$ cat src/rtl/conv_pkg.sv
// Shared constants and FSM state encoding for the binary 3x3 convolution job scheduler.
package conv_pkg;

  localparam int ADDR_W = 12;
  localparam int DATA_W = 16;
  localparam logic [15:0] END_MARK = 16'h00FF;
  localparam int MAX_DIM = 16;

  typedef enum logic [3:0] {
    IDLE,
    W_REQ,
    W_CAP,
    H_ROWS,
    H_COLS,
    CHECK,
    ISSUE,
    RUN,
    DONE
  } sched_state_e;

endpackage

$ cat src/rtl/sram_read_mux.sv
// Input-SRAM read port arbitration: the engine owns the port while granted, the scheduler otherwise.
module sram_read_mux
  import conv_pkg::*;
#(
  parameter int ADDR_W = conv_pkg::ADDR_W
) (
  input  logic              grant,
  input  logic [ADDR_W-1:0] sched_addr,
  input  logic [ADDR_W-1:0] eng_addr,
  output logic [ADDR_W-1:0] read_addr
);

  assign read_addr = grant ? eng_addr : sched_addr;

endmodule

$ cat src/rtl/conv_job_scheduler.sv
// Run sequencer: loads the kernel once, then walks input matrix headers and issues one engine job per legal matrix.
module conv_job_scheduler #(
  parameter int                 ADDR_W         = conv_pkg::ADDR_W,
  parameter int                 DATA_W         = conv_pkg::DATA_W,
  parameter logic [DATA_W-1:0]  END_MARK       = conv_pkg::END_MARK,
  parameter logic [ADDR_W-1:0]  IN_BASE        = '0,
  parameter logic [ADDR_W-1:0]  OUT_BASE       = '0,
  parameter logic [ADDR_W-1:0]  WMEM_DATA_ADDR = ADDR_W'(1),
  parameter int                 MAX_DIM        = conv_pkg::MAX_DIM
) (
  input  logic              clk,
  input  logic              reset_b,
  input  logic              dut_run,
  output logic              dut_busy,
  output logic [ADDR_W-1:0] dut_wmem_read_address,
  input  logic [DATA_W-1:0] wmem_dut_read_data,
  output logic [ADDR_W-1:0] dut_sram_read_address,
  input  logic [DATA_W-1:0] sram_dut_read_data,
  input  logic [ADDR_W-1:0] eng_read_address,
  output logic [8:0]        weights_data,
  output logic              load_weights,
  output logic              job_valid,
  input  logic              job_ready,
  output logic [ADDR_W-1:0] job_in_base,
  output logic [4:0]        job_nrows,
  output logic [4:0]        job_ncols,
  output logic [ADDR_W-1:0] job_out_base,
  input  logic              job_done,
  output logic [7:0]        jobs_issued
);

  import conv_pkg::*;

  sched_state_e      state;
  logic [ADDR_W-1:0] in_ptr;
  logic [ADDR_W-1:0] out_ptr;
  logic [ADDR_W-1:0] sched_addr;
  logic [DATA_W-1:0] hdr_rows;
  logic [ADDR_W:0]   in_next;
  logic              unused_wmem_bits;

  function automatic logic dim_ok(input logic [DATA_W-1:0] d);
    return (d >= DATA_W'(3)) && (d <= DATA_W'(MAX_DIM));
  endfunction

  function automatic logic [7:0] sat_inc8(input logic [7:0] v);
    return (v == 8'hFF) ? v : v + 8'd1;
  endfunction

  // Next header address; the extra MSB flags a wrap past the top of the SRAM.
  assign in_next = {1'b0, in_ptr} + (ADDR_W+1)'(hdr_rows[4:0]) + (ADDR_W+1)'(2);
  assign unused_wmem_bits = ^wmem_dut_read_data[DATA_W-1:9];

  sram_read_mux #(.ADDR_W(ADDR_W)) u_mux (
    .grant      (state == RUN),
    .sched_addr (sched_addr),
    .eng_addr   (eng_read_address),
    .read_addr  (dut_sram_read_address)
  );

  always_ff @(posedge clk or negedge reset_b) begin
    if (!reset_b) begin
      state                 <= IDLE;
      dut_busy              <= 1'b0;
      dut_wmem_read_address <= '0;
      sched_addr            <= '0;
      weights_data          <= '0;
      load_weights          <= 1'b0;
      job_valid             <= 1'b0;
      job_in_base           <= '0;
      job_nrows             <= '0;
      job_ncols             <= '0;
      job_out_base          <= '0;
      jobs_issued           <= '0;
      in_ptr                <= IN_BASE;
      out_ptr               <= OUT_BASE;
      hdr_rows              <= '0;
    end else begin
      load_weights <= 1'b0;
      case (state)
        IDLE: begin
          if (dut_run) begin
            state                 <= W_REQ;
            dut_busy              <= 1'b1;
            in_ptr                <= IN_BASE;
            out_ptr               <= OUT_BASE;
            jobs_issued           <= '0;
            dut_wmem_read_address <= WMEM_DATA_ADDR;
          end
        end
        W_REQ: state <= W_CAP;
        W_CAP: begin
          weights_data <= wmem_dut_read_data[8:0];
          load_weights <= 1'b1;
          sched_addr   <= in_ptr;
          state        <= H_ROWS;
        end
        // Address is presented one state ahead so data lands in the sampling state.
        H_ROWS: begin
          sched_addr <= in_ptr + ADDR_W'(1);
          state      <= H_COLS;
        end
        H_COLS: begin
          hdr_rows <= sram_dut_read_data;
          state    <= (sram_dut_read_data == END_MARK) ? DONE : CHECK;
        end
        CHECK: begin
          if (dim_ok(hdr_rows) && dim_ok(sram_dut_read_data)) begin
            job_valid    <= 1'b1;
            job_in_base  <= in_ptr + ADDR_W'(2);
            job_nrows    <= hdr_rows[4:0];
            job_ncols    <= sram_dut_read_data[4:0];
            job_out_base <= out_ptr;
            state        <= ISSUE;
          end else if (in_next[ADDR_W]) begin
            state <= DONE;
          end else begin
            in_ptr     <= in_next[ADDR_W-1:0];
            sched_addr <= in_next[ADDR_W-1:0];
            state      <= H_ROWS;
          end
        end
        ISSUE: begin
          if (job_ready) begin
            job_valid   <= 1'b0;
            jobs_issued <= sat_inc8(jobs_issued);
            state       <= RUN;
          end
        end
        RUN: begin
          if (job_done) begin
            out_ptr <= out_ptr + ADDR_W'(job_nrows) - ADDR_W'(2);
            if (in_next[ADDR_W]) begin
              state <= DONE;
            end else begin
              in_ptr     <= in_next[ADDR_W-1:0];
              sched_addr <= in_next[ADDR_W-1:0];
              state      <= H_ROWS;
            end
          end
        end
        DONE: begin
          dut_busy <= 1'b0;
          state    <= IDLE;
        end
        default: state <= IDLE;
      endcase
    end
  end

endmodule
$ cat config.mk
export PLATFORM = ihp-sg13g2
export DESIGN_NAME = conv_job_scheduler
export DESIGN_NICKNAME = d
export VERILOG_FILES = /design/src/rtl/conv_pkg.sv /design/src/rtl/sram_read_mux.sv /design/src/rtl/conv_job_scheduler.sv
export SDC_FILE = /design/constraint.sdc
export NUM_CORES = 1
export LEC_CHECK = 0
export ABC_AREA = 0
export BUFFER_PORTS_ARGS = -buffer_cell sg13g2_buf_2
export CAP_MARGIN = 5
export CORE_MARGIN = 22
export CORE_UTILIZATION = 57
export DETAILED_ROUTE_END_ITERATION = 7
export PLACE_DENSITY = 0.82
export SLEW_MARGIN = 30
export SYNTH_ARGS = -nofsm -noshare
export SYNTH_HDL_FRONTEND = slang
export SYNTH_SLANG_ARGS = --single-unit
$ cat constraint.sdc
create_clock -name clk -period 1.9 [get_ports clk]
set_input_delay 0.19 -clock clk [delete_from_list [all_inputs] [get_ports clk]]
set_output_delay 0.19 -clock clk [all_outputs]
set_load 0.02 [all_outputs]
# --- Word-level counts from Yosys, hierarchy flattened ---
# Cells that the tools add are included.
totals:
  reg_bits: 111
  input_bits: 49
op_classes:
  addsub: 7
  n_lt_le_gt_ge: 4
  n_eq_ne: 16
  mux: 29
  reduce_logical: 19
op_table:
  columns: ["op", "count"]
  rows:
  - ["12-bit two-way mux", 9]
  - ["12-bit case mux with 4 select lines", 1]
  - ["12-bit case mux with 3 select lines", 1]
  - ["16-bit by 2-bit >= comparator with 1-bit output (second input constant)", 2]
  - ["16-bit by 5-bit less-or-equal comparator with 1-bit output (second input constant)", 2]
  - ["4-bit case mux with 8 select lines", 1]
  - ["4-bit two-way mux", 6]
  - ["8-bit two-way mux", 3]
  - ["12-bit case mux with 2 select lines", 1]
  - ["16-bit by 8-bit equality test with 1-bit output (second input constant)", 1]
  - ["4-bit by 3-bit equality test with 1-bit output (second input constant)", 4]
  - ["8-bit case mux with 2 select lines", 1]
  - ["12-bit by 5-bit adder with 13-bit output", 1]
  - ["13-bit by 2-bit adder with 13-bit output (second input constant)", 1]
  - ["12-bit by 1-bit adder with 12-bit output (second input constant)", 1]
  - ["12-bit by 2-bit adder with 12-bit output (second input constant)", 1]
  - ["12-bit by 5-bit adder with 12-bit output", 1]
  - ["2-bit != test (second input constant)", 6]
  - ["3-bit AND reduction", 4]
  - ["12-bit by 2-bit subtractor with 12-bit output (second input constant)", 1]
  - ["8-bit by 1-bit adder with 8-bit output (second input constant)", 1]
  - ["4-bit by 2-bit equality test with 1-bit output (second input constant)", 2]
  - ["8-bit equality test (second input constant)", 1]
  - ["4-bit AND reduction", 2]
  - ["10 further kinds", 21]

# --- Depth between registers and ports, before layout ---
# Gate-level depths: netlist of the first run.
logic_depth:
  word_depth: 5
  depth_mapped: 11
  depth_no_buf: 7

# --- Modules after synthesis ---
# A second synthesis of the first run with hierarchy kept.
unflattened:
  cells_unflattened: 722
  area_unflattened_um2: 12016.1
by_module_without_submodules:
  columns: ["mod", "n_inst", "cells_per_inst", "area_each_um2"]
  rows:
  - ["conv_job_scheduler", 1, 709, 11749.4]
  - ["sram_read_mux", 1, 13, 266.7]

# --- Least setup slack after synthesis of the first run ---
# OpenSTA, ideal clock, no wires.
synth_path:
  kind: "reg2reg"
  startpoint: "reg hdr_rows[0]"
  endpoint: "reg sched_addr[1]"
  arrival_ns: 1.367
  required_time_ns: 1.778
  setup_slack_ns: 0.412
  path_stages_with_launch: 11
  path_buffers: 3
  path_cell_list: "dfrbpq_1 -> buf_16 -> nand4_1 -> nand4_1 -> nand3_1 -> buf_4 -> a221oi_1 -> nand2_1 -> nand3_1 -> buf_8 -> mux2_1"
synth_between:
  elab_chain_len: 5
synth_lines:
  columns: ["element", "line_no", "text"]
  rows:
  - ["from (decl)", "conv_job_scheduler.sv:38", "logic [DATA_W-1:0] hdr_rows;"]
  - ["from (signal assigned)", "conv_job_scheduler.sv:104", "hdr_rows <= sram_dut_read_data;"]
  - ["12-bit by 5-bit adder with 13-bit output, or another cell as far along", "conv_job_scheduler.sv:51", "assign in_next = {1'b0, in_ptr} + (ADDR_W+1)'(hdr_rows[4:0]) + (ADDR_W+1)'(2);"]
  - ["13-bit by 2-bit adder with 13-bit output or 1-bit logical AND (tied branches)", "conv_job_scheduler.sv:51, conv_job_scheduler.sv:43", null]
  - ["12-bit two-way mux or 1-bit logical AND (tied branches)", "conv_job_scheduler.sv:115, conv_job_scheduler.sv:133, conv_job_scheduler.sv:108", null]
  - ["12-bit two-way mux, or another cell as far along", "conv_job_scheduler.sv:131", "if (job_done) begin"]
  - ["12-bit case mux with 4 select lines or 3-bit AND reduction (tied branches)", null, null]
  - ["to (signal assigned)", "conv_job_scheduler.sv:95", "sched_addr <= in_ptr;"]
  - ["to (signal assigned)", "conv_job_scheduler.sv:119", "sched_addr <= in_next[ADDR_W-1:0];"]
  - ["to (signal assigned)", "conv_job_scheduler.sv:137", "sched_addr <= in_next[ADDR_W-1:0];"]
  - ["to (decl)", "conv_job_scheduler.sv:37", "logic [ADDR_W-1:0] sched_addr;"]
# Several ways; a longest one is shown, not always the timed one. The select of a mux whose other input is x is not followed.
# A chain may end at the register's enable or synchronous reset.

# --- Worst setup path in the final report of the first run ---
layout_path:
  startpoint: "reg hdr_rows[3]"
  endpoint: "reg sched_addr[7]"
# Same word-level chain as after synthesis.

==> out/qor.csv, run 1 <==
metric;value;unit
sw power;2.424;mW
Min-Delay Startpoint;wmem_dut_read_data[3];
Synth area leaders;dfrbpq_1 (46%), mux2_1 (10%), o21ai_1 (5.4%);
Highest Clock Rate;561.9;MHz
H-tree depth;4;
violated checks;fanout limit;
Hold EP;weights_data[3]$_DFFE_PN0P_;
Layout area overhead;13.68;%
Tap Cells;0;
# diodes;0;
Final Slew Violations;0;
reg2reg start;hdr_rows[3]$_DFFE_PN0P_;
Final Cycle Share;93.68;%
CP Launch Type;flip-flop;
all-layer global routing usage;9.055;%
Routed Metal2 length;11910;um
drt wl/cell;27.90;um
Total Die Area;0.03556;mm2
WHS Path Cells;2;
critical path class;reg2reg;
Fillers;1002;
worst r2r dst;sched_addr[7]$_DFFE_PN0P_;
DRC;0;
initial antenna violation count;0;
Clk pwr share;21.3;%
global-route wire length before repair;37990;um
total CTS buffers;17;
Clk Latency, worst-skew pair;0.31;ns
CTS Sinks;111;
register area share after synthesis;45.65;%
setup TNS;0;ns
row cnt;38;
Synth top area share;45.65;%
DR WL Metal4;1271;um
Synth Cell Area;0.01191;mm2
Die Height;188.6;um
largest area contributor in the netlist;dfrbpq_1;
PortBufs;108;
DRT iter0 DRCs;451;
Peak VDD IR;5297;uV
CP arrival;1.96;ns
Mean Syn Cell Area;16.41;um2
most frequent cells in the layout;dfrbpq_1 (111), buf_2 (111), buf_1 (76);
vias per cell;6.683;
CTS Hold Bufs;0;
RD Place Congestion;0.5931;
Worst-path clk slew;0.03;ns
Yosys cell types;36;
GRT Residual Overflow;0;
worst-path fanout max;7;
Comb power frac;30.2;%
Place WS;0.03419;ns
chip width;188.6;um
Metal3 Routed Length;11150;um
worst hold slack;0.08319;ns
CTS tree;done;
Lkg Pwr;538.7;nW
cells after synthesis;726;
Critical Path Sink Type;flip-flop;
RSZ-0062 raised after global routing;false;
worst min path class;in2reg;
Final HPWL DP;19460;um
final worst setup slack;0.1202;ns
Post-DRT Antenna Nets;0;
Yosys reg bits;111;
Sw Ratio;27.24;%
initial core utilization;57.41;%
Tightest Pin Transition;0.3954;ns
top routing layer in use;Metal5;
final setup fails;0;
Most used DFF post-synth;dfrbpq_1;
R2R cell count;10;
Rel. slew slack;84.23;%
Final Skew;0.01928;ns
number of top-level pins;127;
register-to-register setup slack;0.12;ns
PwrDens;657.0;mW/mm2
Crit path required time;2.08;ns
max-cap viol count;0;
via count of the first global-routing pass;5808;
Via Count;5828;
Post-Place Cells;846;
status;complete, but fails checks;
Tmin final;1.780;ns
Seq pwr share;48.5;%
largest net degree at the start of global routing;17;
Syn. warnings;1;
Clock Tree Root;buf_8;
share of layout cells above drive strength 1;15.60;%
core area;0.02075;mm2
Final Power;8.898;mW
P_int;6.474;mW
Pre-antenna DRT Iters;4;
final hold viol count;0;
final net count;922;
max-fanout violation count;1;
Final Non-Filler Cells;872;
final wirelength;24330;um
Clock Tree Buf Depth;2;
layer usage:
layer	vias to the layer above	track usage [%]
Metal5	-	0
Metal4	2	0.2010
Metal3	270	14.47
Metal2	2675	22.49
Metal1	2881	-
per-stage QoR:
step | utilization [%] | cell area [um2]
after floorplan | - | 11990
after global placement | 61.31 | 12720
after detailed placement | 61.31 | 12720
after CTS | 64.95 | 13480
after global routing | 65.26 | 13540
final | 65.26 | 13540
Yosys cell counts, drive strengths merged, types with 14 or more instances:
library cell and n:
o21ai 71, and2 15, nand2b 14, a22oi 17, nand2 69, nand4 19, nand3 32, buf 70
a21oi 35, inv 29, dfrbpq 111, nor2 61, xnor2 23, a21o 21, mux2 67, nor4 15
layout make-up:
class	count	area, um2	area share (%)
Tie cell	11	79.83	0.5895
Clock buffer	17	749.3	5.533
Inverter	29	157.9	1.166
Timing Repair Buffer	188	1582	11.68
Clock inverter	1	5.443	0.04019
Multi-Input combinational cell	515	5530	40.84
Sequential cell	111	5438	40.15
worst max-delay path by stage:
stage	depth (start not counted)	endpoint	from	slack [ns]
after floorplan	10	sched_addr[1]$_DFFE_PN0P_	hdr_rows[0]$_DFFE_PN0P_	0.41
after global placement	9	sched_addr[10]$_DFFE_PN0P_	hdr_rows[3]$_DFFE_PN0P_	0.11
after detailed placement	9	sched_addr[4]$_DFFE_PN0P_	hdr_rows[3]$_DFFE_PN0P_	0.03
after CTS	9	sched_addr[11]$_DFFE_PN0P_	hdr_rows[3]$_DFFE_PN0P_	0.03
after global routing	10	sched_addr[7]$_DFFE_PN0P_	hdr_rows[3]$_DFFE_PN0P_	0.008
final	10	sched_addr[7]$_DFFE_PN0P_	hdr_rows[3]$_DFFE_PN0P_	0.12
logic make-up (layout without fill, tap and decap cells):
logic type / Yosys count / count (layout) / synth area share, %
mux: 67 / 67 / 10.20
simple gates: 269 / 269 / 20.04
compound gates: 152 / 152 / 12.88
xor+xnor: 27 / 27 / 3.290
buf+inv: 99 / 235 / 7.874
other cells: 1 / 11 / 0.06092
flops: 111 / 111 / 45.65
state kept, by name (all words and copies together) (netlist names):
register,count
job_nrows,5
dut_busy,1
sched_addr,12
out_ptr,12
job_valid,1
hdr_rows,16
job_out_base,12
load_weights,1
weights_data,9
job_ncols,5
job_in_base,12
state,4
dut_wmem_read_address,1
in_ptr,12
jobs_issued,8
power by group through the flow:
stage / clock, mW / combinational (mW) / sequential (mW)
4_1_cts: 1.92 / 2.65 / 4.32
5_1_grt: 2.00 / 2.92 / 4.38
3_3_place_gp: 0 / 2.54 / 4.31
3_5_place_dp: 0 / 2.63 / 4.35
2_1_floorplan: 0 / 2.20 / 4.24
6_report: 1.89 / 2.69 / 4.32
worst max-delay path, cell delays in order (launching register included):
cell	delay [ns]
dfrbpq_1	0.28
buf_1	0.16
nand2_1	0.13
o21ai_1	0.15
nand2_1	0.18
a221oi_1	0.23
buf_1	0.12
buf_1	0.09
o21ai_1	0.10
xnor2_1	0.11
mux2_1	0.12
repair_timing:
item                       4_1_cts  5_1_grt
setup endpoints to repair        0       22
setup buffers                    0        8
resized for setup                0        1
Note: power is estimated with default switching activity, not from simulation.
==> run 2: changes to the inputs <==
==> constraint.sdc (replaced) <==
create_clock -name clk -period 1.9 [get_ports clk]
set_input_delay 0.19 -clock clk [delete_from_list [all_inputs] [get_ports clk]]
set_output_delay 0.19 -clock clk [all_outputs]
set_load 0.1 [all_outputs]
==> run 2 against run 1 <==
Compared with the run above: the run still ends with fanout limit unresolved; flip-flop and latch count unchanged; sequential share of layout area stayed put; clock skew decreased by 0.010 ns; global-route usage barely moved; clock power about the same; combinational power increased by 30%; wire length is 0.85% lower; critical endpoint is now dut_sram_read_address[7]; largest power group unchanged.
==> out/qor.csv, run 2 (synthesized netlist as in run 1, its figures left out) <==
metric;value;unit;change
status;complete, but fails checks;;
violated checks;fanout limit;;
final net count;916;;-0.65%
Clock Tree Buf Depth;2;;unchanged
CTS Sinks;111;;unchanged
row cnt;38;;unchanged
final non-filler cell area;0.01354;mm2;unchanged
Tap Cells;0;;unchanged
Crit path required time;1.71;ns;-0.37 ns
register-to-register setup slack;0.11;ns;about the same
final hold viol count;0;;unchanged
share of layout cells above drive strength 1;15.70;%;+0.11 points
worst path cell trace;buf_1 -> nand2_1 -> nor2_1 -> buf_2 -> buf_4 -> mux2_1 -> buf_2;;
Die Height;188.6;um;unchanged
Crit. Startpoint;state[0]$_DFFE_PN0P_;;
GRT Residual Overflow;0;;unchanged
Top reg by flops;hdr_rows;;
Clk Latency, worst-skew pair;0.30;ns;about the same
Via Count;5742;;-1.5%
CTS tree;done;;
Highest Clock Rate;558.9;MHz;-0.52%
slowest stage delay, CP;0.22;ns;-0.06 ns
reg2reg start;hdr_rows[0]$_DFFE_PN0P_;;
DRT iter0 DRCs;370;;-18%
Levels on crit path;7;;-3
number of top-level pins;127;;unchanged
Lkg Pwr;543.8;nW;+0.95%
max reg flops;16;;unchanged
Tmin final;1.789;ns;+0.009390 ns
Setup crit end;dut_sram_read_address[7];;
critical path class;reg2out;;
family with the most delay on the worst path;buffers and inverters;;
worst r2r dst;sched_addr[4]$_DFFE_PN0P_;;
Rel. slew slack;84.51;%;+0.28 points
RSZ-0062 raised after global routing;false;;
worst hold slack;0.09120;ns;+0.008009 ns
Pre-antenna DRT Iters;5;;+1
WHS Path Cells;2;;unchanged
total CTS buffers;17;;unchanged
most common cell after layout, fill and taps aside;dfrbpq_1;;
CP arrival;1.60;ns;-0.36 ns
Worst-path clk slew;0.03;ns;about the same
Tightest Pin Transition;0.3883;ns;-0.007051 ns
Place WS;0.07467;ns;+0.04048 ns
Final Cycle Share;94.17;%;+0.49 points
worst-path fanout max;8;;+1
drt wl/cell;27.85;um;-0.16%
setup TNS;0;ns;unchanged
Layout area overhead;13.68;%;unchanged
chip width;188.6;um;unchanged
Final Skew;0.009222;ns;-0.01006 ns
global-route wire length before repair;37790;um;-0.53%
all-layer global routing usage;9.036;%;-0.019 points
Total Die Area;0.03556;mm2;unchanged
Critical Path Sink Type;output pin;;
post-place instance area;0.01273;mm2;about the same
PortBufs;108;;unchanged
H-tree depth;4;;unchanged
Clock Tree Root;buf_8;;
WP buf/inv;4;;+1
DRC;0;;unchanged
core area;0.02075;mm2;unchanged
R2R cell count;8;;-2
max-fanout violation count;1;;unchanged
vias per cell;6.630;;-0.79%
largest net degree at the start of global routing;17;;unchanged
max-cap viol count;0;;unchanged
RD Place Congestion;0.5924;;-0.12%
initial antenna violation count;0;;unchanged
final setup fails;0;;unchanged
Final Slew Violations;0;;unchanged
final wirelength;24120;um;-0.85%
Post-DRT Antenna Nets;0;;unchanged
Peak VDD IR;14200;uV;+170%
initial core utilization;57.41;%;unchanged
CP Launch Type;flip-flop;;
final worst setup slack;0.1108;ns;-0.009390 ns
worst min path class;in2reg;;
most used cell, CP;buf_2;;
via count of the first global-routing pass;5713;;-1.6%
Worst path slowest cell;dfrbpq_1;;
PwrDens;716.9;mW/mm2;+9.1%
# diodes;0;;unchanged
most frequent cells in the layout;dfrbpq_1 (111), buf_2 (103), o21ai_1 (71);;
Final HPWL DP;19380;um;-0.41%
-- run 2: changes by cell type in the layout (fill, tap and decap cells not counted), sizes merged --
cell	delta
buf	-6
-- run 2: final cells by class --
class                      instances  area, um2
clock buffer                      17      749.3
sequential                       111       5438
timing repair buffer             182       1582
fill                             993       7210
tie                               11      79.83
inverter                          29      157.9
clock inverter                     1      5.443
multi-input combinational        515       5530
-- run 2: per-layer routing --
| metal | vias to the layer above | global-route usage, % | wire, um |
|---|---|---|---|
| Metal2 | 2630 | 22.27 | 11840 |
| Metal3 | 234 | 14.69 | 11090 |
| Metal5 | - | 0 | 0 |
| Metal4 | 0 | 0.03769 | 1196 |
| Metal1 | 2878 | - | - |
-- run 2: how the worst min path moves through the flow --
stage	start	end	slack, ns
4_1_cts	wmem_dut_read_data[4]	weights_data[4]$_DFFE_PN0P_	0.06
6_report	wmem_dut_read_data[4]	weights_data[4]$_DFFE_PN0P_	0.09
3_3_place_gp	job_in_base[8]$_DFFE_PN0P_	job_in_base[8]$_DFFE_PN0P_	0.27
5_1_grt	wmem_dut_read_data[4]	weights_data[4]$_DFFE_PN0P_	0.04
2_1_floorplan	reset_b	dut_busy$_DFFE_PN0P_	0.29
3_5_place_dp	job_in_base[1]$_DFFE_PN0P_	job_in_base[1]$_DFFE_PN0P_	0.28
-- run 2: power breakdown --
group / total, mW / internal (mW) / switching [mW]
registers: 4.30 / 3.97 / 0.336
clock network: 1.90 / 1.26 / 0.639
logic: 3.50 / 1.28 / 2.22
-- run 2: timing repair --
item / in CTS / in global routing
setup buffers: 0 / 1
pin swaps: 0 / 2
hold buffers: 0 / 0
gates resized for setup: 2 / 8
endpoints found under the setup margin: 8 / 12
-- run 2: per-stage QoR --
step / power, mW / cells / util [%]
5_1_grt: 10.10 / 866 / 65.26
6_report: 9.708 / 866 / 65.26
2_1_floorplan: 7.196 / 736 / -
3_3_place_gp: 7.635 / 847 / 61.36
3_5_place_dp: 7.761 / 847 / 61.36
4_1_cts: 9.682 / 865 / 65.01
-- run 2: worst register-to-register path: stages (launching register included) --
cell and delay (ns):
dfrbpq_1 0.24, buf_1 0.18, nand2_1 0.08, a21o_1 0.12, a21oi_1 0.10, nand4_1 0.33
nand3_1 0.31, buf_8 0.15, mux2_1 0.16
